File: src/rtl/counter_cmd_sched.sv
// counter_cmd_sched: two-requester round-robin command scheduler driving a loadable up-counter
module counter_cmd_sched #(
  parameter int DW = 8
) (
  input  logic          clk,
  input  logic          rst_n,
  input  logic          req0_valid,
  output logic          req0_ready,
  input  logic [1:0]    req0_op,
  input  logic [DW-1:0] req0_arg,
  input  logic          req1_valid,
  output logic          req1_ready,
  input  logic [1:0]    req1_op,
  input  logic [DW-1:0] req1_arg,
  input  logic          abort,
  input  logic [DW-1:0] ctr_value,
  output logic          ctr_load,
  output logic          ctr_count_up,
  output logic [DW-1:0] ctr_data,
  output logic          busy,
  output logic          cmd_done,
  output logic          done_src
);
  localparam logic [1:0] OP_LOAD = 2'b01;
  localparam logic [1:0] OP_STEP = 2'b10;
  localparam logic [1:0] OP_RUN  = 2'b11;
  typedef enum logic {IDLE, EXEC} state_t;
  state_t        state;
  logic [DW-1:0] remaining;
  logic          last_grant;
  logic          cur_src;
  logic          sel;
  logic          accept;
  logic [1:0]    sel_op;
  logic [DW-1:0] sel_arg;
  logic [DW-1:0] n;
  assign req0_ready = (state == IDLE) && req0_valid && (!req1_valid || last_grant);
  assign req1_ready = (state == IDLE) && req1_valid && (!req0_valid || !last_grant);
  // pick the granted request and work out how many increments it needs
  always_comb begin
    sel     = req1_ready;
    accept  = req0_ready || req1_ready;
    sel_op  = sel ? req1_op : req0_op;
    sel_arg = sel ? req1_arg : req0_arg;
    n       = (sel_op == OP_RUN) ? sel_arg - ctr_value : (sel_op == OP_STEP) ? sel_arg : '0;
  end
  // command FSM: turns the accepted command into registered strobes and a done pulse
  always_ff @(posedge clk or negedge rst_n) begin
    if (!rst_n) begin
      state        <= IDLE;
      remaining    <= '0;
      last_grant   <= 1'b1;
      cur_src      <= 1'b0;
      ctr_load     <= 1'b0;
      ctr_count_up <= 1'b0;
      ctr_data     <= '0;
      busy         <= 1'b0;
      cmd_done     <= 1'b0;
      done_src     <= 1'b0;
    end else begin
      ctr_load     <= 1'b0;
      ctr_count_up <= 1'b0;
      cmd_done     <= 1'b0;
      if (state == IDLE) begin
        if (accept) begin
          last_grant <= sel;
          cur_src    <= sel;
          if (sel_op == OP_LOAD) begin
            ctr_load <= 1'b1;
            ctr_data <= sel_arg;
            busy     <= 1'b1;
            state    <= EXEC;
          end else if (n != '0) begin
            ctr_count_up <= 1'b1;
            remaining    <= n - 1'b1;
            busy         <= 1'b1;
            state        <= EXEC;
          end else begin
            cmd_done <= 1'b1;
            done_src <= sel;
          end
        end
      end else if (abort) begin
        state     <= IDLE;
        busy      <= 1'b0;
        remaining <= '0;
      end else if (remaining != '0) begin
        ctr_count_up <= 1'b1;
        remaining    <= remaining - 1'b1;
      end else begin
        state    <= IDLE;
        busy     <= 1'b0;
        cmd_done <= 1'b1;
        done_src <= cur_src;
      end
    end
  end
endmodule

File: config.mk
export PLATFORM = ihp-sg13g2
export DESIGN_NAME = counter_cmd_sched
export DESIGN_NICKNAME = d
export VERILOG_FILES = /design/src/rtl/counter_cmd_sched.sv
export SDC_FILE = /design/constraint.sdc
export NUM_CORES = 1
export LEC_CHECK = 0
export ABC_AREA = 0
export BUFFER_PORTS_ARGS = -buffer_cell sg13g2_buf_2
export CAP_MARGIN = 20
export CORE_ASPECT_RATIO = 1.2
export CORE_UTILIZATION = 57
export CTS_BUF_LIST = sg13g2_buf_16
export DETAILED_ROUTE_END_ITERATION = 10
export HOLD_SLACK_MARGIN = 0.1
export PLACE_DENSITY = 0.87
export REMOVE_ABC_BUFFERS = 1
export SETUP_SLACK_MARGIN = 0.3
export SYNTH_ARGS = -nofsm -noshare
export SYNTH_HDL_FRONTEND = slang
export SYNTH_SLANG_ARGS = --single-unit
File: constraint.sdc
create_clock -name clk -period 3.2 [get_ports clk]
set_input_delay 0.16 -clock clk [delete_from_list [all_inputs] [get_ports clk]]
set_output_delay 0.16 -clock clk [all_outputs]
set_load 0.01 [all_outputs]
* Word-level counts from Yosys, hierarchy flattened
Index checks and enable logic that the tools add are counted.
** Word-level totals
- Flip-flop bits (word level) :: 24
- Input port bits :: 33
- Output and inout bits :: 15
** Cells by class
- $add $sub $neg :: 3
- Eq/ne operators :: 9
- Multiplexer cells :: 40
- Bitwise logic cells :: 1
- Reductions and logical operators :: 20
** Operator list (number)
- two-way mux 8 bit :: 9
- two-way mux 1 bit :: 30
- nonzero test 8 bit :: 2
- subtractor 8 x 1 -> 8 bit, second input constant :: 2
- inequality test 2 bit, second input constant :: 4
- subtractor 8 bit :: 1
- AND reduction 3 bit :: 2
- AND reduction 5 bit :: 1
- == test 2 bit, second input constant :: 2
- logical AND 1 bit :: 4
- AND reduction 4 bit :: 1
- nonzero test 2 bit :: 2
- logical NOT 1 bit :: 3
- logical OR 1 bit :: 3
- inequality test 3 x 2 -> 1 bit, second input constant :: 1
- inequality test 3 bit, second input constant :: 1
- nonzero test 3 bit :: 1
- == test 2 x 1 -> 1 bit, second input constant :: 1
- two-way mux 2 bit :: 1
- AND reduction 2 bit :: 1
- NOT 1 bit :: 1

* Depth between registers and ports, before layout
Gate-level depths: netlist (run 1).
- Word-level depth :: 12
- Gate-level depth with buffers :: 14
- Gate-level depth less buffers :: 12

* Worst setup path before layout (run 1)
OpenSTA, ideal clock, no wires.
- Kind :: reg-to-reg
- Start point :: register last_grant
- End point :: register remaining[0]
- Library setup time :: 0.118 ns
- Data arrival time :: 2.100 ns
- Data required time :: 3.082 ns
- Slack :: 0.983 ns
- Stages on the path, launching flop included :: 14
- Buffers on the path :: 1
- Clock period less this slack :: 2.217 ns
- Cells stage by stage :: dfrbpq_1 > nand2b_1 > nand2_2 > inv_1 > buf_1 > a21oi_1 > a21oi_1 > or2_1 > a221oi_1 > nand4_1 > nor3_2 > a21oi_2 > nand2b_2 > mux2_1
** On the way
- Cells in the longest elaborated chain, start to end :: 12
- Elaborated cells on any way between the ends :: 24
- Classes of those cells :: add/sub (2); eq/ne (4); mux (8); reduce/logical (10)
** RTL lines
- from (decl) :: RTL line 30 : logic last_grant;
- from (signal assigned) :: RTL line 66 : last_grant <= sel;
- logical NOT 1 bit (*) :: RTL line 38 : assign req1_ready = (state == IDLE) && req1_valid && (!req0_valid || !last_grant);
- logical OR 1 bit (*) :: RTL line 38
- logical AND 1 bit (*) :: RTL line 38
- via req1_ready :: RTL line 12 : output logic req1_ready,
- parallel branches: the longest is 9 deep, another holds subtractor 8 bit
- to (signal assigned) :: RTL line 75 : remaining <= n - 1'b1;
- to (signal assigned) :: RTL line 89 : remaining <= remaining - 1'b1;
- to (decl) :: RTL line 29 : logic [DW-1:0] remaining;
Mark *: on every way through the listed nets, which the timed path passes. The select of a mux whose other input is x is not followed.
A chain may end at the register's enable or synchronous reset.

* Worst setup path in the final report (run 1)
- Start point :: register last_grant
- End point :: register remaining[0]
** On the way
- Cells in the longest elaborated chain, start to end :: 12
- Elaborated cells on any way between the ends :: 24
- Classes of those cells :: add/sub (2); eq/ne (4); mux (8); reduce/logical (10)
** RTL lines
- parallel branches: the longest is 12 deep, another holds subtractor 8 bit
Parallel ways; which one is timed is not known. The select of a mux whose other input is x is not followed.

==> results of run 1 <==
[where the power goes]
part	internal, mW	total (mW)	switching (mW)
combinational	0.283	0.676	0.393
clock	0.227	0.306	0.0792
sequential	0.594	0.644	0.0500
total	1.10	1.63	0.522
[metal layers]
metal / track usage, % / wire, um / vias to the layer above
Metal2: 26.2 / 4870 / 1168
Metal3: 12.2 / 3560 / 88
Metal4: 0.309 / 578 / 0
Metal1: - / - / 1262
Metal5: 0 / 0 / -
[critical path: cells and delay by family (launching register included)]
| kind | cells | cell delay [ns] |
|---|---|---|
| simple gates | 6 | 1.15 |
| mux | 1 | 0.16 |
| buf+inv | 3 | 0.46 |
| flops | 1 | 0.22 |
| compound gates | 3 | 0.58 |
[worst paths after layout]
check	from	end	slack [ns]
max	last_grant$_DFFE_PN1P_	remaining[0]$_DFFE_PN0P_	0.52
min	rst_n	ctr_data[2]$_DFFE_PN0P_	0.24
max reg2reg	last_grant$_DFFE_PN1P_	remaining[0]$_DFFE_PN0P_	0.52
min reg2reg	ctr_data[5]$_DFFE_PN0P_	ctr_data[5]$_DFFE_PN0P_	0.28
max in group asynchronous	rst_n	ctr_data[5]$_DFFE_PN0P_	2.49
min in group clk	req0_valid	last_grant$_DFFE_PN1P_	0.25
[layout make-up]
class                   instances  area share [%]
clock buffers                   5            4.87
repair buffers                 60            11.2
inverters                      20            2.34
multi-input cells             255            56.4
flip-flops and latches         24            25.2
[through the flow]
| stage | cell area [um2] | setup WS, ns | hold slack, ns |
|---|---|---|---|
| finish | 4660 | 0.517 | 0.235 |
| global route | 4660 | 0.323 | 0.231 |
| CTS | 4660 | 0.571 | 0.224 |
| detailed placement | 4430 | 0.549 | 0.276 |
| global placement | 4430 | 0.671 | 0.272 |
| floorplan | 3910 | 0.816 | 0.257 |
[registers in the layout, summed over array words and instances, names as in the netlist]
register	count
busy	1
done_src	1
cmd_done	1
ctr_load	1
last_grant	1
cur_src	1
remaining	8
ctr_count_up	1
state	1
ctr_data	8
[cell usage after synthesis, types with 9 or more instances]
master     n
nand3_1   21
a22oi_1   10
a221oi_1  14
inv_1     20
nor3_1     9
a21oi_1   23
a21o_1     9
nand2_1   35
mux2_1    12
nand4_1   10
nor2_1    17
o21ai_1   33
dfrbpq_1  24
[cells by family after synthesis]
logic type | Yosys count | synth area share, %
AND/OR/NAND/NOR | 145 | 33.7
AO/OA/AOI/OAI | 90 | 23.7
buffers and inverters | 29 | 4.81
flip-flops | 24 | 29.4
multiplexers | 12 | 5.45
XOR/XNOR | 8 | 2.91
==> flow_metrics.tcl, run 1 <==
set metrics [dict create \
    synth.distinct_cells 34 \
    fin_nets 399 \
    drt_iter0_drc 258 \
    synth_top_flop_cell "dfrbpq_1" \
    clock-sinks 24 \
    core_area_um2 6590 \
    maxSlewViolCount 0 \
    cts_resized 0 \
    syn_to_final_growth_pct 16.6 \
    grt_max_degree 9 \
    critPathArrivalTime_ns 2.70 \
    path_max_fanout 8 \
    antenna_found_initial 0 \
    globalplace.congestion 0.509 \
    p_leak_nw 148 \
    max_freq_mhz 373 \
    vias 2518 \
    max_stage_delay_ns 0.29 \
    post-cts-setup-buffers 0 \
    clkTransAtPathRegs_ns 0.02 \
    syn_inst 308 \
    outcome "finished clean" \
    diodes 0 \
    track_usage_pct 9.18 \
    overflow 0 \
    ys_seq_area_share_pct 29.4 \
    fin_cells 364 \
    setup_tns_ns 0 \
    reg2regPathDepth 13 \
    synth_top_area_share_pct 29.4 \
    cts_buffer_depth 2 \
    multi_input_area_um2 2630 \
    final_common_cell "buf_2" \
    tightest_slew_ns 0.349 \
    start_util_pct 60.6 \
    yosysWarnings 1 \
    dp_cells 359 \
    wire_per_inst_um 24.8 \
    yosys.area.top_type "dfrbpq_1" \
    ant_nets 0 \
    routed_via_density 6.92 \
    cts_hold_buf 0 \
    fp-row-count 23 \
    maxCapViolations 0 \
    power_mw 1.63 \
    io_buffers 47 \
    finalHoldViolCount 0 \
    ys_top_cells_by_area "dfrbpq_1, o21ai_1, nand2_1" \
    ir_drop_uv 2520 \
    die_area_um2 14100 \
    fin_util_pct 70.7 \
    ys_ff_latch 24 \
    worstPathRequired_ns 3.22 \
    cts-root-buf "buf_16" \
    min_period_ns 2.68 \
    nWellTaps 0 \
    cp_common_cell "buf_1" \
    rsz0062_at_grt "false" \
    drcViolationCount 0 \
    clock_latency_ns 0.13 \
    grt_pass1_wl_um 14700 \
    start_kind "register" \
    hpwl_um 7540 \
    dieWidth_um 111 \
    area.sequential_um2 1180 \
    synthesis.area_um2 4000 \
    endpoint_kind "register" \
    cts_buffers 5 \
    critPathKind "reg2reg" \
    relSlewSlack_pct 86.1 \
    ios 48 \
    fanout_violations 0 \
    finalSetupViolCount 0 \
    layout_common_cells "buf_2, nand2_1, o21ai_1, dfrbpq_1, a21oi_1" \
    slowest_stage "nand4_1" \
    cts_tree "built" \
    finClkSkew_ns 0.00193 \
    path_cells "nand2b_1, nand2_2, inv_1, buf_1, a21oi_1, or2_1, a221oi_1, nand4_1, nor3_2, a21oi_2, buf_1, nand2b_2, mux2_1" \
    avgSynthCellArea_um2 13.0 \
    htreeDepth 2 \
    power.density_nw_per_um2 349 \
    grt_pass1_vias 2430 \
    drive_above_1_share_pct 16.2 \
    period_share_pct 83.9 \
    hold_path.class "in2async" \
    fill_cells 337 \
    wirelength_um 9020 \
    dr.pass1.iters 4 \
    die_height_um 127 \
]
Note: power is estimated with default switching activity, not from simulation.
==> run 2: changes to the inputs <==
==> constraint.sdc (replaced) <==
create_clock -name clk -period 2.5 [get_ports clk]
set_input_delay 0.125 -clock clk [delete_from_list [all_inputs] [get_ports clk]]
set_output_delay 0.125 -clock clk [all_outputs]
set_load 0.01 [all_outputs]
==> run 2 against run 1 <==
Critical path depth rose by 3. Critical path type unchanged. Sequential power is 28% higher. Via count up 16%. Critical endpoint is now remaining[3]$_DFFE_PN0P_. Count of clock-buffer cells in the layout did not move. Clock skew is 0.00099 ns lower. Final cell count increased by 13%.
==> flow_metrics.tcl, run 2 (synthesized netlist as in run 1, its figures left out) <==
set metrics [dict create \
    outcome "finished clean" \
    power.density_nw_per_um2 443 \
    worstPathRequired_ns 2.51 \
    hold_path.class "in2async" \
    die_area_um2 14100 \
    fanout_violations 0 \
    maxSlewViolCount 0 \
    antenna_found_initial 0 \
    ant_nets 0 \
    start_util_pct 60.6 \
    vias 2911 \
    dr.pass1.iters 5 \
    wire_per_inst_um 25.9 \
    max_stage_delay_ns 0.21 \
    finalHoldViolCount 0 \
    p_leak_nw 129 \
    grt_pass1_vias 2580 \
    io_buffers 47 \
    relSlewSlack_pct 85.0 \
    critPathKind "reg2reg" \
    max_freq_mhz 450 \
    globalplace.congestion 0.528 \
    diodes 0 \
    clock-sinks 24 \
    fp-row-count 23 \
    path_cells "nand2b_2, buf_8, o21ai_1, nand4_1, o21ai_1, buf_1, nor3_2, nand4_1, nand4_1, buf_2, nor3_2, buf_2, a21oi_2, buf_2, a221oi_1, o21ai_1" \
    nWellTaps 0 \
    hpwl_um 7630 \
    maxCapViolations 0 \
    drive_above_1_share_pct 22.3 \
    tightest_slew_ns 0.375 \
    slowest_stage "o21ai_1" \
    hold_ws_ns 0.205 \
    final_common_cell "buf_2" \
    dr_wl_metal4_um 1220 \
    htreeDepth 2 \
    finClkSkew_ns 0.000942 \
    ios 48 \
    layout_common_cells "buf_2, buf_1, o21ai_1, nand2_1, dfrbpq_1" \
    routed_via_density 7.07 \
    grt_pass1_wl_um 15800 \
    metal3_length_um 3990 \
    cts_buffer_depth 2 \
    min_period_ns 2.22 \
    cts_tree "built" \
    path_max_fanout 8 \
    track_usage_pct 9.73 \
    rsz0062_at_grt "true" \
    syn_to_final_growth_pct 28.5 \
    drt_iter0_drc 445 \
    finalSetupViolCount 0 \
    clkTransAtPathRegs_ns 0.02 \
    reg_top3 "ctr_data (8), remaining (8)" \
    period_share_pct 88.9 \
    wl_metal2_um 5450 \
    start_kind "register" \
    core_area_um2 6590 \
    endpoint_kind "register" \
    cts_hold_buf 0 \
    overflow 0 \
    cts_buffers 5 \
    die_height_um 127 \
    fill_cells 288 \
    ir_drop_uv 3230 \
    cts-root-buf "buf_16" \
    setup_tns_ns 0 \
    dieWidth_um 111 \
    grt_max_degree 9 \
    wirelength_um 10700 \
    fin_nets 447 \
    drcViolationCount 0 \
    clock_latency_ns 0.14 \
    critPathArrivalTime_ns 2.23 \
]
## run 2: cell types whose count changed in the layout (fill, tap and decap cells not counted), moves of 4 or more
cell / previous run / this run
buf_1: 13 / 45
buf_2: 47 / 60
nand2_1: 35 / 31
nand2_2: 1 / 5
## run 2: per-stage QoR
| stage | cell area, um2 | setup WS [ns] | total power [mW] | utilization, % | cells |
|---|---|---|---|---|---|
| after global routing | 5130 | 0.131 | 2.40 | 77.9 | 412 |
| after CTS | 4880 | 0.303 | 2.15 | 74.0 | 388 |
| after global placement | 4490 | 0.142 | 1.67 | 68.1 | 366 |
| final | 5130 | 0.277 | 2.28 | 77.9 | 412 |
| after floorplan | 3910 | 0.116 | 1.40 | - | 299 |
| after detailed placement | 4490 | 0.0614 | 1.70 | 68.1 | 366 |
## run 2: critical path: cells and delay by family (launching register included)
family | cells | cell delay, ns
buf+inv | 5 | 0.59
simple gates | 6 | 0.67
compound gates | 5 | 0.66
flops | 1 | 0.19
## run 2: layout make-up
| type | count | area, um2 | area share, % |
|---|---|---|---|
| sequential | 24 | 1180 | 23.0 |
| multi-input combinational | 255 | 2690 | 52.5 |
| inverter | 20 | 111 | 2.16 |
| timing repair buffer | 108 | 924 | 18.0 |
| clock buffer | 5 | 227 | 4.42 |
## run 2: repair_timing
item,4_1_cts,5_1_grt
hold endpoints to repair,0,0
pin swaps,13,34
setup buffers,17,24
endpoints found under the setup margin,13,13
gates resized for setup,4,25
## run 2: final timing paths
kind / startpoint / to / slack (ns) / cells after the start
max in group asynchronous: rst_n / ctr_data[7]$_DFFE_PN0P_ / 1.76 / 3
min reg2reg: ctr_data[5]$_DFFE_PN0P_ / ctr_data[5]$_DFFE_PN0P_ / 0.28 / 2
min in group clk: req0_valid / last_grant$_DFFE_PN1P_ / 0.22 / 3
min: rst_n / remaining[6]$_DFFE_PN0P_ / 0.21 / 1
max: state$_DFF_PN0_ / remaining[3]$_DFFE_PN0P_ / 0.28 / 16
max reg2reg: state$_DFF_PN0_ / remaining[3]$_DFFE_PN0P_ / 0.28 / 16
## run 2: where the power goes
group          switching (mW)  total, mW  internal, mW
clock network           0.112      0.403         0.291
logic                   0.583       1.05         0.465
registers              0.0614      0.824         0.763
total                   0.756       2.27          1.52
## run 2: per-layer routing
| layer | GRT usage, % | vias up | part of all wire (%) |
|---|---|---|---|
| Metal2 | 27.7 | 1307 | 51 |
| Metal1 | - | 1360 | - |
| Metal5 | 0 | - | 0 |
| Metal3 | 13.0 | 244 | 37 |
| Metal4 | 0.206 | 0 | 11 |
==> run 3: changes to the inputs <==
--- a/config.mk
+++ b/config.mk
@@ -9,11 +9,11 @@
 export BUFFER_PORTS_ARGS = -buffer_cell sg13g2_buf_2
 export CAP_MARGIN = 20
 export CORE_ASPECT_RATIO = 1.2
-export CORE_UTILIZATION = 57
+export CORE_UTILIZATION = 52
 export CTS_BUF_LIST = sg13g2_buf_16
 export DETAILED_ROUTE_END_ITERATION = 10
 export HOLD_SLACK_MARGIN = 0.1
-export PLACE_DENSITY = 0.87
+export PLACE_DENSITY = 0.83
 export REMOVE_ABC_BUFFERS = 1
 export SETUP_SLACK_MARGIN = 0.3
 export SYNTH_ARGS = -nofsm -noshare
==> constraint.sdc (replaced) <==
create_clock -name clk -period 1.9 [get_ports clk]
set_input_delay 0.095 -clock clk [delete_from_list [all_inputs] [get_ports clk]]
set_output_delay 0.095 -clock clk [all_outputs]
set_load 0.01 [all_outputs]
==> run 3 against run 2 <==
The flow now finishes with violations (setup timing). Critical endpoint is now done_src$_DFFE_PN0P_. Clock power is 32% higher. Critical path depth decreased by 1. Highest routed layer unchanged. Die area up 6.7%.
==> flow_metrics.tcl, run 3 (synthesized netlist as in run 1, its figures left out) <==
set metrics [dict create \
    core_area_um2 7530 \
    hold_path.class "in2async" \
    ir_drop_uv 5020 \
    dp_cells 444 \
    routed_via_density 6.45 \
    fill_cells 380 \
    io_buffers 47 \
    reg2regPathDepth 15 \
    grt_pass1_wl_um 16300 \
    htreeDepth 2 \
    r2r_end "done_src$_DFFE_PN0P_" \
    endpoint_kind "register" \
    grt_pass1_vias 2762 \
    die_height_um 131 \
    metal3_length_um 3710 \
    period_share_pct 114 \
    critPathArrivalTime_ns 2.19 \
    relSlewSlack_pct 86.7 \
    clkTransAtPathRegs_ns 0.02 \
    maxCapViolations 0 \
    cts_buffers 5 \
    fanout_violations 0 \
    finalSetupViolCount 13 \
    wire_per_inst_um 22.2 \
    layout_common_cells "buf_1, buf_2, o21ai_1, nand2_1, dfrbpq_1" \
    track_usage_pct 9.30 \
    violations "setup timing" \
    overflow 0 \
    path_max_fanout 3 \
    fin_nets 493 \
    fin_util_pct 73.1 \
    cts-root-buf "buf_16" \
    r2r_slack_ns -0.27 \
    finClkSkew_ns 0.00114 \
    cts_buffer_depth 2 \
    fin_cells 458 \
    multi_input_area_um2 2690 \
    dr_wl_metal4_um 890 \
    clock_latency_ns 0.13 \
    wirelength_um 10200 \
    drive_above_1_share_pct 20.1 \
    worstPathRequired_ns 1.92 \
    finalHoldViolCount 0 \
    start_util_pct 53.1 \
    diodes 0 \
    clock-sinks 24 \
    power_mw 3.05 \
    setup_ws_ns -0.273 \
    maxSlewViolCount 0 \
    area.sequential_um2 1180 \
    r2r-start "state$_DFF_PN0_" \
    cts_tree "built" \
    wl_metal2_um 5580 \
    power.density_nw_per_um2 555 \
    critPathKind "reg2reg" \
    die_area_um2 15100 \
    ios 48 \
    rsz0062_at_grt "true" \
    min_period_ns 2.17 \
    globalplace.congestion 0.473 \
    antenna_found_initial 0 \
    max_freq_mhz 460 \
    start_kind "register" \
    reg_top3 "ctr_data (8), remaining (8)" \
    dr.pass1.iters 5 \
    hpwl_um 8180 \
    ant_nets 0 \
    vias 2952 \
    final_common_cell "buf_1" \
    drcViolationCount 0 \
    tightest_slew_ns 0.334 \
    cts_hold_buf 0 \
    grt_max_degree 9 \
    dieWidth_um 115 \
    setup_tns_ns -2.61 \
    nWellTaps 0 \
    drt_iter0_drc 210 \
    fp-row-count 25 \
    p_leak_nw 162 \
    syn_to_final_growth_pct 37.7 \
    outcome "finished, violations left" \
]
==> run 3: cell count changes in the layout (fill, tap and decap cells not counted), sizes merged <==
cell  before  now
buf      113  159
==> run 3: layer usage <==
layer	up-vias	share of wire (%)	global-route usage (%)
Metal1	1459	-	-
Metal2	1308	55	26.2
Metal3	185	36	12.2
Metal4	0	8.7	0.0906
Metal5	-	0	0
==> run 3: worst max-delay path, stage by stage, from the launching register on <==
cell      delay [ns]
dfrbpq_2        0.19
nand2b_2        0.14
buf_2           0.10
o21ai_1         0.12
buf_1           0.11
buf_1           0.08
and2_1          0.12
nand4_1         0.10
nand4_1         0.10
and3_1          0.14
nand4_1         0.12
buf_2           0.12
nor3_2          0.13
nand3_1         0.14
o21ai_1         0.15
mux2_1          0.19
==> run 3: what timing repair did <==
item	in CTS	in global routing
setup buffers	6	3
pin swaps	13	9
gates resized for setup	14	9
endpoints found under the setup margin	16	18
cloned	0	0
==> run 3: worst max-delay path by stage <==
stage	startpoint	end	slack [ns]
6_report	state$_DFF_PN0_	done_src$_DFFE_PN0P_	-0.27
5_1_grt	state$_DFF_PN0_	done_src$_DFFE_PN0P_	-0.43
4_1_cts	state$_DFF_PN0_	done_src$_DFFE_PN0P_	-0.25
3_5_place_dp	state$_DFF_PN0_	done_src$_DFFE_PN0P_	-0.35
3_3_place_gp	state$_DFF_PN0_	done_src$_DFFE_PN0P_	-0.22
2_1_floorplan	state$_DFF_PN0_	remaining[0]$_DFFE_PN0P_	-0.48
==> run 3: where the power goes <==
group	switching (mW)	internal, mW	total (mW)
clock	0.147	0.383	0.530
sequential	0.0781	1.00	1.08
combinational	0.767	0.676	1.44
total	0.993	2.06	3.05
==> run 3: through the flow <==
stage               instance area, um2  setup slack (ns)  hold slack (ns)
global placement                  5100            -0.224            0.272
floorplan                         3910            -0.484            0.192
finish                            5500            -0.273            0.206
detailed placement                5100            -0.346            0.278
CTS                               5440            -0.247            0.203
global route                      5500            -0.432            0.209
==> run 3: area by class of cell <==
type | instances | share of cell area [%]
Clock buffer | 5 | 4.12
Inverter | 20 | 2.08
Multi-Input combinational cell | 255 | 48.9
Sequential cell | 24 | 21.4
Timing Repair Buffer | 154 | 23.5
